<file path="config.mk">
export PLATFORM = asap7
export DESIGN_NAME = d_input_debouncer
export DESIGN_NICKNAME = d
export VERILOG_FILES = /design/src/rtl/d_input_debouncer.sv
export SDC_FILE = /design/constraint.sdc
export NUM_CORES = 1
export LEC_CHECK = 0
export ABC_AREA = 1
export BUFFER_PORTS_ARGS = -buffer_cell BUFx2_ASAP7_75t_R
export CAP_MARGIN = 10
export CORE_AREA = 2.5 2.5 6.6 6.8
export CORNER = TC
export DETAILED_ROUTE_END_ITERATION = 8
export DIE_AREA = 0 0 9.1 9.3
export SLEW_MARGIN = 20
export SYNTH_ARGS = -nofsm -noshare
export SYNTH_HDL_FRONTEND = slang
export SYNTH_SLANG_ARGS = --single-unit
</file>
<file path="constraint.sdc">
# times in ps, capacitances in fF
create_clock -name clk -period 246 [get_ports clk]
set_clock_uncertainty 20 [all_clocks]
set_input_delay 49.2 -clock clk [delete_from_list [all_inputs] [get_ports clk]]
set_output_delay 49.2 -clock clk [all_outputs]
set_load 1 [all_outputs]
</file>
<file path="src/rtl/d_input_debouncer.sv">
// d_input_debouncer: synchronises and debounces a bouncy raw input before it reaches d_flipflop.d
// Ports:
//   clk     - clock, rising edge
//   rst_n   - asynchronous active-low reset
//   d_raw   - asynchronous raw input (switch/pin)
//   d_clean - debounced registered level
//   busy    - high while a candidate level is being qualified
//   rise    - one-cycle pulse on d_clean 0->1 (DEBOUNCE_EDGE_OUT_EN only)
//   fall    - one-cycle pulse on d_clean 1->0 (DEBOUNCE_EDGE_OUT_EN only)
// Build option: define DEBOUNCE_EDGE_OUT_EN to add the rise/fall ports and their flops.
module d_input_debouncer #(
  parameter int SYNC_STAGES   = 2,
  parameter int STABLE_CYCLES = 4
) (
  input  logic clk,
  input  logic rst_n,
  input  logic d_raw,
  output logic d_clean,
  output logic busy
`ifdef DEBOUNCE_EDGE_OUT_EN
  ,
  output logic rise,
  output logic fall
`endif
);
  localparam int CNT_W = $clog2(STABLE_CYCLES + 1);
  typedef enum logic [1:0] {
    S_LOW      = 2'b00,
    S_CHK_HIGH = 2'b01,
    S_HIGH     = 2'b11,
    S_CHK_LOW  = 2'b10
  } state_t;
  state_t state, state_nx;
  logic [SYNC_STAGES-1:0] sync;
  logic [CNT_W-1:0] cnt, cnt_nx;
  logic d_sync, clean_nx, last;
  assign d_sync = sync[SYNC_STAGES-1];
  assign last = cnt == CNT_W'(STABLE_CYCLES - 1);
  always_ff @(posedge clk or negedge rst_n)
    if (!rst_n) sync <= '0;
    else sync <= {sync[SYNC_STAGES-2:0], d_raw};
  // The counter only advances in CHK states and leaves them on reaching the
  // final count, so it saturates at STABLE_CYCLES-1 without explicit clamping.
  always_comb begin
    state_nx = state;
    cnt_nx   = cnt;
    clean_nx = d_clean;
    case (state)
      S_LOW: begin
        state_nx = d_sync ? S_CHK_HIGH : S_LOW;
        cnt_nx   = d_sync ? CNT_W'(1) : '0;
      end
      S_CHK_HIGH:
        if (!d_sync) begin
          state_nx = S_LOW;
          cnt_nx   = '0;
        end else if (last) begin
          state_nx = S_HIGH;
          cnt_nx   = '0;
          clean_nx = 1'b1;
        end else cnt_nx = cnt + 1'b1;
      S_HIGH: begin
        state_nx = d_sync ? S_HIGH : S_CHK_LOW;
        cnt_nx   = d_sync ? '0 : CNT_W'(1);
      end
      default:
        if (d_sync) begin
          state_nx = S_HIGH;
          cnt_nx   = '0;
        end else if (last) begin
          state_nx = S_LOW;
          cnt_nx   = '0;
          clean_nx = 1'b0;
        end else cnt_nx = cnt + 1'b1;
    endcase
  end
  always_ff @(posedge clk or negedge rst_n)
    if (!rst_n) begin
      state   <= S_LOW;
      cnt     <= '0;
      d_clean <= 1'b0;
      busy    <= 1'b0;
    end else begin
      state   <= state_nx;
      cnt     <= cnt_nx;
      d_clean <= clean_nx;
      busy    <= state_nx == S_CHK_HIGH || state_nx == S_CHK_LOW;
    end
`ifdef DEBOUNCE_EDGE_OUT_EN
  always_ff @(posedge clk or negedge rst_n)
    if (!rst_n) begin
      rise <= 1'b0;
      fall <= 1'b0;
    end else begin
      rise <= clean_nx & ~d_clean;
      fall <= ~clean_nx & d_clean;
    end
`endif
endmodule

</file>
# After elaboration in Yosys (flattened, before gate mapping)
# Index checks and enable logic that the tools add are counted.
op_classes:
  n_reduce_logical: 4
  bitwise_logic: 1
  addsub: 1
  n_eq_ne: 7
  mux: 18
op_table:
  columns: ["cell", "count"]
  rows:
  - ["$mux 3", 3]
  - ["$pmux 3 s3", 1]
  - ["$mux 1", 8]
  - ["$mux 2", 4]
  - ["$pmux 2 s3", 1]
  - ["$eq 2x1->1 const B", 2]
  - ["$eq 2x2->1 const B", 2]
  - ["$reduce_and 4->1", 1]
  - ["$add 3x1->3 const B", 1]
  - ["$eq 3x2->1 const B", 1]
  - ["$logic_not 2->1", 1]
  - ["$ne 2x1->1 const B", 1]
  - ["$ne 2x2->1 const B", 1]
  - ["$pmux 1 s2", 1]
  - ["$reduce_or 2->1", 1]
  - ["$logic_or 1x1->1", 1]
  - ["$not 1->1", 1]
totals:
  register_bits: 9

# Depth between registers and ports, before layout
# Gate-level depths: netlist (run 1).
logic_depth:
  ltp_word: 6
  mapped_depth: 5
  ltp_nobuf: 5

# Least setup slack after synthesis (run 1)
# OpenSTA, ideal clock, no wires.
synth_timing:
  kind: "register to register"
  start: "register sync[1]"
  end: "register d_clean"
  t_arrival_ps: 159.0
  stages_incl_launch_ff: 5
  setup_ps: 18.8
  setup_slack_ps: 48.2
  cell_sequence: "DFFASRHQNx1 -> NAND2x1 -> NOR2x1 -> AOI21x1 -> AO21x2"
synth_via:
  elab_chain_len: 2
synth_lines:
  columns: ["element", "line_no", "source"]
  rows:
  - ["from (decl)", "34", "logic [SYNC_STAGES-1:0] sync;"]
  - ["from (signal assigned)", "41", "else sync <= {sync[SYNC_STAGES-2:0], d_raw};"]
  - ["$ne 2x1->1 (no source line) / $ne 2x2->1 (equally long branches)", null, null]
  - ["$reduce_and 4->1 (no source line) *", null, null]
  - ["to (signal assigned)", "86", "d_clean <= clean_nx;"]
  - ["to (decl)", "18", "output logic d_clean,"]
# Every way passes the cells marked *; elsewhere a longest branch is shown, timed or not.
# A chain may end at the register's enable or synchronous reset.

# Final worst setup path (run 1)
# Ends and elaborated chain as after synthesis.

==> metrics.md, run 1 <==
| Metric | Value |
|---|---|
| Status | finished, final reports clean |
| Initial Utilization | 38.4% |
| 1st-pass router iterations | 1 |
| RSZ-0062 raised after global routing | false |
| Synth top area cells | DFFASRHQNx1 (54%), NAND2x1 (5.6%), NOR2x1 (5.6%) |
| Library cell with the highest instance count after synthesis | DFFASRHQNx1 |
| Worst Path Required | 247 ps |
| Leak Pwr | 4.33 nW |
| Seq/Total Area, Yosys | 54.2% |
| Routed wire length on M4 | 10 um |
| Via Count | 358 |
| Worst-path maximum fanout | 4 |
| TNS Setup | 0 ps |
| CTS tree | built |
| Die Area | 84.6 um^2 |
| Tmin final | 207 ps |
| Highest clock rate | 4.84 GHz |
| R2R depth | 4 |
| Initial DRC count | 0 |
| Final ANT Viol Nets | 0 |
| Critical path endpoint category | flop |
| Max_slew headroom | 79.6% |
| Layout fillers | 80 |
| WL final | 84 um |
| Period utilisation layout | 84.0% |
| Synth cell types | 18 |
| Psw | 0.0000525 W |
| I/O Pins | 5 |
| Critical-path top delay cell | DFFASRHQNx1 |
| Area Overhead vs Synth | 32.2% |
| Slowest stage delay, CP | 85 ps |
| M2 wire length | 29 um |
| Seq pwr share | 45.3% |
| HP Class | primary input to flop |
| Global Route Usage Sum | 1.47% |
| Fin. Hold Viols | 0 |
| Hold_ws | 8.25 ps |
| Pint | 0.0000896 W |
| Crit-path cells | NAND2x1, NOR2x1, AOI21x1, AO21x2 |
| Vias per inst | 4.07 |
| Share of layout cells above drive strength 1 | 34.5% |
| Vias in the first global route | 354 |
| Die width | 9.10 um |
| Main synth FF type | DFFASRHQNx1 |
| WP data arrival | 208 ps |
| Die H | 9.30 um |
| Clock buffer depth | 2 |
| Post-CTS Setup Bufs | 0 |
| Power share of the combinational group | 32.9% |
| VDD IR max | 3.83 mV |
| Root buffer cell | BUFx2 |
| Sw frac | 37.0% |
| Post-synth top cells | DFFASRHQNx1 (9), INVx1 (5), NAND2x1 (4), NOR2x1 (4) |
| WL per Instance | 0.955 um |
| Share of the synthesized area in the top cell type | 54.2% |
| CP Launch Type | flop |
| Dpl hpwl | 68.1 um |
| Routed M3 length | 40 um |
| CTS H-tree depth | 1 |
| Max Cap Viol | 0 |
| Post-Syn Instances | 39 |
| Pins Over Slew Limit | 0 |
| Final setup fails | 0 |
| DRC errors left | 0 |
| Total Nets Final | 62 |
| Power per cell area | 17100 nW/um^2 |
| Synthesized area per cell | 0.162 um^2 |
| First-pass GRT wire length | 147 um |
| GP Congestion | 0.442 |
| Worst skew pair latency | 38 ps |
| Core Region | 16.4 um^2 |
| CTS buffer count | 3 |
| Worst Tran Pin Value | 65.1 ps |
| Largest net degree at the start of global routing | 10 |
| Clk network pwr share | 21.7% |
| Clock transition at the registers of the reported paths | 17 ps |
| Yosys warns | 1 |
| Post-synth top area cell | DFFASRHQNx1 |
| Mapped Area | 6.30 um^2 |
| Critical path class | flop to flop |
| Antenna cell count | 0 |
| TritonCTS Sinks | 9 |
| Remaining Overflow, GRT | 0 |
| Synth Register Bits | 9 |
| Row count | 15 |
| Share of synthesized flip-flops with an asynchronous set or reset | 100% |
| I/O Buffers | 4 |
| Hold Crit Depth | 2 |
-- power groups by stage --
stage	combinational (W)	sequential, W	clock (W)
4_1_cts	0.0000474	0.0000647	0.0000317
3_3_place_gp	0.0000466	0.0000657	0
6_report	0.0000468	0.0000644	0.0000309
2_1_floorplan	0.0000379	0.0000646	0
3_5_place_dp	0.0000467	0.0000656	0
5_1_grt	0.0000499	0.0000652	0.0000338
-- sequential cells by signal, indices dropped and copies added (netlist names) --
signal / cells
cnt: 3
state: 2
d_clean: 1
busy: 1
sync: 2
-- per-layer routing --
layer / vias up / GRT usage (%) / share of wire (%)
M5: 0 / 0.813 / 4.8
M6: 0 / 0 / 0
M3: 11 / 2.50 / 48
M2: 194 / 2.57 / 35
M4: 6 / 1.44 / 12
M7: - / 0 / 0
M1: 147 / - / -
-- critical path, delay by kind of cell, from the launching register on --
kind,cells,cell delay (ps)
flops,1,85
compound gates,2,32
simple gates,2,52
-- cells in the final DEF, fill, tap and decap left out, drive strengths merged --
master and count:
AND2 1, AO21 3, AO22 1, AOI21 1, AOI211 1, BUF 11, DFFASRHQN 9, INV 9
NAND2 5, NAND3 1, NOR2 4, NOR3 1, OA21 1, OAI22 1, TIEHI 9
-- final timing paths --
kind / startpoint / slack [ps] / end
max in group asynchronous: rst_n / 173 / cnt[0]
max reg2reg: sync[1] / 39 / d_clean
max: sync[1] / 39 / d_clean
min in group asynchronous: rst_n / 17 / d_clean
min reg2reg: sync[0] / 28 / sync[1]
min: d_raw / 8 / sync[0]
-- layout make-up --
| cell class | count | area [um^2] | share of cell area [%] |
|---|---|---|---|
| multi-input combinational | 20 | 2.33 | 28.0 |
| clock buffer | 4 | 0.292 | 3.50 |
| timing repair buffer | 7 | 0.510 | 6.13 |
| tie | 9 | 0.394 | 4.73 |
| inverter | 9 | 0.510 | 6.13 |
| tap | 30 | 0.875 | 10.5 |
| sequential | 9 | 3.41 | 41.0 |
-- metrics by stage --
stage | instances | setup WS [ps] | power (W) | utilization (%) | area [um^2]
final | 88 | 39.3 | 0.000142 | 50.8 | 8.33
after global routing | 88 | 31.5 | 0.000149 | 50.8 | 8.33
after CTS | 87 | 37.6 | 0.000144 | 50.3 | 8.25
after detailed placement | 81 | 39.5 | 0.000112 | 47.6 | 7.81
after global placement | 81 | 39.3 | 0.000112 | 47.6 | 7.81
after floorplan | 47 | 48.2 | 0.000102 | - | 6.65
-- cells by family (layout without fill, tap and decap cells) --
kind of cell    count (synthesis)  in the layout  synth area share (%)
compound gates                  8              8                  15.0
other cells                     1              9                 0.694
simple gates                   12             12                  22.0
buf+inv                         9             20                  8.10
flops                           9              9                  54.2
-- timing repair --
item                                   4_1_cts  5_1_grt
endpoints found under the hold margin       10        2
resized for setup                            0        0
hold buffers                                 2        1
(Power assumes the default switching activity.)
==> run 2, diff against run 1 <==
==> constraint.sdc (replaced) <==
# times in ps, capacitances in fF
create_clock -name clk -period 170 [get_ports clk]
set_clock_uncertainty 20 [all_clocks]
set_input_delay 34 -clock clk [delete_from_list [all_inputs] [get_ports clk]]
set_output_delay 34 -clock clk [all_outputs]
set_load 1 [all_outputs]
==> run 2 against run 1 <==
Effect of this change:
- the run now ends with negative setup slack unresolved
- routed wire length increased by 19%
- clock power increased by 46%
- register-to-register slack lost 64 ps
- maximum frequency increased by 6.4%
- power is 71% higher
- sequential share of layout area down 6.3 points
- combinational power increased by 140%
- sequential cell count is the same
- critical path depth unchanged
- non-clock buffer count increased by 16
- cell count grew 18%
- core utilization increased by 9.2 points
- critical path type unchanged
- largest power group is now combinational logic
==> metrics.md, run 2 (synthesis gave the netlist of run 1 again) <==
| Metric | Value |
|---|---|
| Status | finished, violations left |
| Failing checks | negative setup slack |
| HP Class | primary input to async pin |
| Worst skew pair latency | 38 ps (about the same) |
| Critical path endpoint category | flop |
| Max FFs per register | 3 (unchanged) |
| RSZ-0062 raised after global routing | true |
| Pins Over Slew Limit | 0 (unchanged) |
| Vias in the first global route | 415 (+17%) |
| Routed M3 length | 47 um (+18%) |
| Most flops, register | cnt |
| Worst-path maximum fanout | 3 (-1) |
| Remaining Overflow, GRT | 0 (unchanged) |
| WL per Instance | 0.962 um (+0.73%) |
| 1st-pass router iterations | 3 (+2) |
| Critical-path top delay cell | DFFASRHQNx1 |
| Die H | 9.30 um (unchanged) |
| CTS buffer count | 3 (unchanged) |
| Max_slew headroom | 83.6% (+4.0 points) |
| CTS tree | built |
| Dpl hpwl | 77.7 um (+14%) |
| Most frequent cells in the layout | BUFx3 (15), BUFx2 (10), DFFASRHQNx1 (9), TIEHIx1 (9), INVx1 (5) |
| Final Instance Count excl. Fillers | 104 (+18%) |
| Area Overhead vs Synth | 56.0% |
| M2 wire length | 38 um (+31%) |
| Placed cell area | 8.75 um^2 (+12%) |
| Final Worst Setup Slack | -24.2 ps (-63.6 ps) |
| WP data arrival | 196 ps (-12 ps) |
| Power per cell area | 24700 nW/um^2 (+45%) |
| Total Nets Final | 78 (+26%) |
| First-pass GRT wire length | 173 um (+18%) |
| Top sig layer | M5 |
| Clock transition at the registers of the reported paths | 18 ps (about the same) |
| Clock buffer depth | 2 (unchanged) |
| Max Cap Viol | 0 (unchanged) |
| CTS H-tree depth | 1 (unchanged) |
| Biggest regs | cnt x3, state x2, sync x2 |
| Core Region | 16.4 um^2 (unchanged) |
| Layout fillers | 95 (+19%) |
| Placed Cells | 91 (+12%) |
| Commonest non-fill, non-tap cell in the layout | BUFx3 |
| Root buffer cell | BUFx2 |
| Finished Cell Area | 9.83 um^2 (+18%) |
| Share of layout cells above drive strength 1 | 48.6% (+14 points) |
| TNS Setup | -134 ps (-134 ps) |
| Worst Path Required | 171 ps (-76 ps) |
| WL final | 100 um (+19%) |
| Period utilisation layout | 114% (+30 points) |
| TritonCTS Sinks | 9 (unchanged) |
| DRC errors left | 0 (unchanged) |
| I/O Buffers | 4 (unchanged) |
| Global Route Usage Sum | 1.75% (+0.28 points) |
| Leak Pwr | 6.78 nW (+57%) |
| Die Area | 84.6 um^2 (unchanged) |
| Row count | 15 (unchanged) |
| Antenna cell count | 0 (unchanged) |
| CP Launch Type | flop |
| Worst Tran Pin Value | 52.4 ps (-12.7 ps) |
| Routed wire length on M4 | 9 um (-10%) |
| Hold_ws | 1.83 ps (-6.43 ps) |
| Tmin final | 194 ps (-12.4 ps) |
| Fin util | 59.9% (+9.2 points) |
| VDD IR max | 5.51 mV (+44%) |
| I/O Pins | 5 (unchanged) |
| Critical path class | flop to flop |
| Vias per inst | 4.04 (-0.73%) |
| Final setup fails | 8 (+8) |
| Die width | 9.10 um (unchanged) |
| Largest net degree at the start of global routing | 10 (unchanged) |
| Delay-heaviest family, CP | flip-flops |
| Highest clock rate | 5.15 GHz (+6.4%) |
| GP Congestion | 0.462 (+4.4%) |
| Initial Utilization | 38.4% (unchanged) |
| Initial DRC count | 6 (+6) |
| Slowest stage delay, CP | 78 ps (-7 ps) |
| Via Count | 420 (+17%) |
| Fin. Hold Viols | 0 (unchanged) |
| Final ANT Viol Nets | 0 (unchanged) |
| Worst path bufs/invs | 0 (unchanged) |
| Crit-path cells | NAND2x1, NOR2x1, AOI21x1, AO21x2 |
-- run 2: cell types whose count changed in the layout (fill, tap and decap cells not counted), sizes merged --
cell,delta
BUF,+16
-- run 2: worst register-to-register path, stage delays in order (launching register included) --
cell and delay (ps):
DFFASRHQNx1 78, NAND2x1 27, NOR2x1 21, AOI21x1 15, AO21x2 17
-- run 2: routing by layer --
layer  vias up  GRT usage, %
M7           -             0
M6           0             0
M5           0          1.05
M4           5          1.59
M3          11          2.79
M2         225          3.35
M1         179             -
-- run 2: path summary, 6_finish.rpt --
kind                               from       end  slack [ps]  cells past startpoint
worst min-delay path              rst_n  state[1]           2                      3
worst min register to register  sync[0]   sync[1]          28                      1
max in group asynchronous         rst_n    cnt[1]         112                      3
worst max register to register  sync[1]   d_clean         -24                      4
min in group clk                  d_raw   sync[0]           9                      3
worst max-delay path            sync[1]   d_clean         -24                      4
-- run 2: through the flow --
stage               total power, W  worst slack, ps
floorplan                 0.000149            -27.5
global placement          0.000185            -23.6
detailed placement        0.000184            -22.3
CTS                       0.000240            -24.2
global route              0.000253            -28.7
finish                    0.000243            -24.2
-- run 2: layout make-up --
class / count / area [um^2] / share of cell area, %
timing repair buffer: 23 / 2.01 / 20.5
inverter: 9 / 0.510 / 5.19
tap: 30 / 0.875 / 8.90
tie: 9 / 0.394 / 4.01
multi-input combinational: 20 / 2.33 / 23.7
sequential: 9 / 3.41 / 34.7
clock buffer: 4 / 0.292 / 2.97
-- run 2: timing repair --
action,CTS,global route
pin swaps,3,0
hold buffers,4,0
setup endpoints to repair,8,9
hold endpoints to repair,10,0
setup buffers,3,2
gates resized for setup,3,0
-- run 2: report_power, final --
part	internal (W)	leakage [nW]	total, W	switching, W
sequential	0.0000734	1.51	0.0000873	0.0000139
combinational	0.0000619	5.00	0.000110	0.0000485
clock	0.0000238	0.273	0.0000452	0.0000214
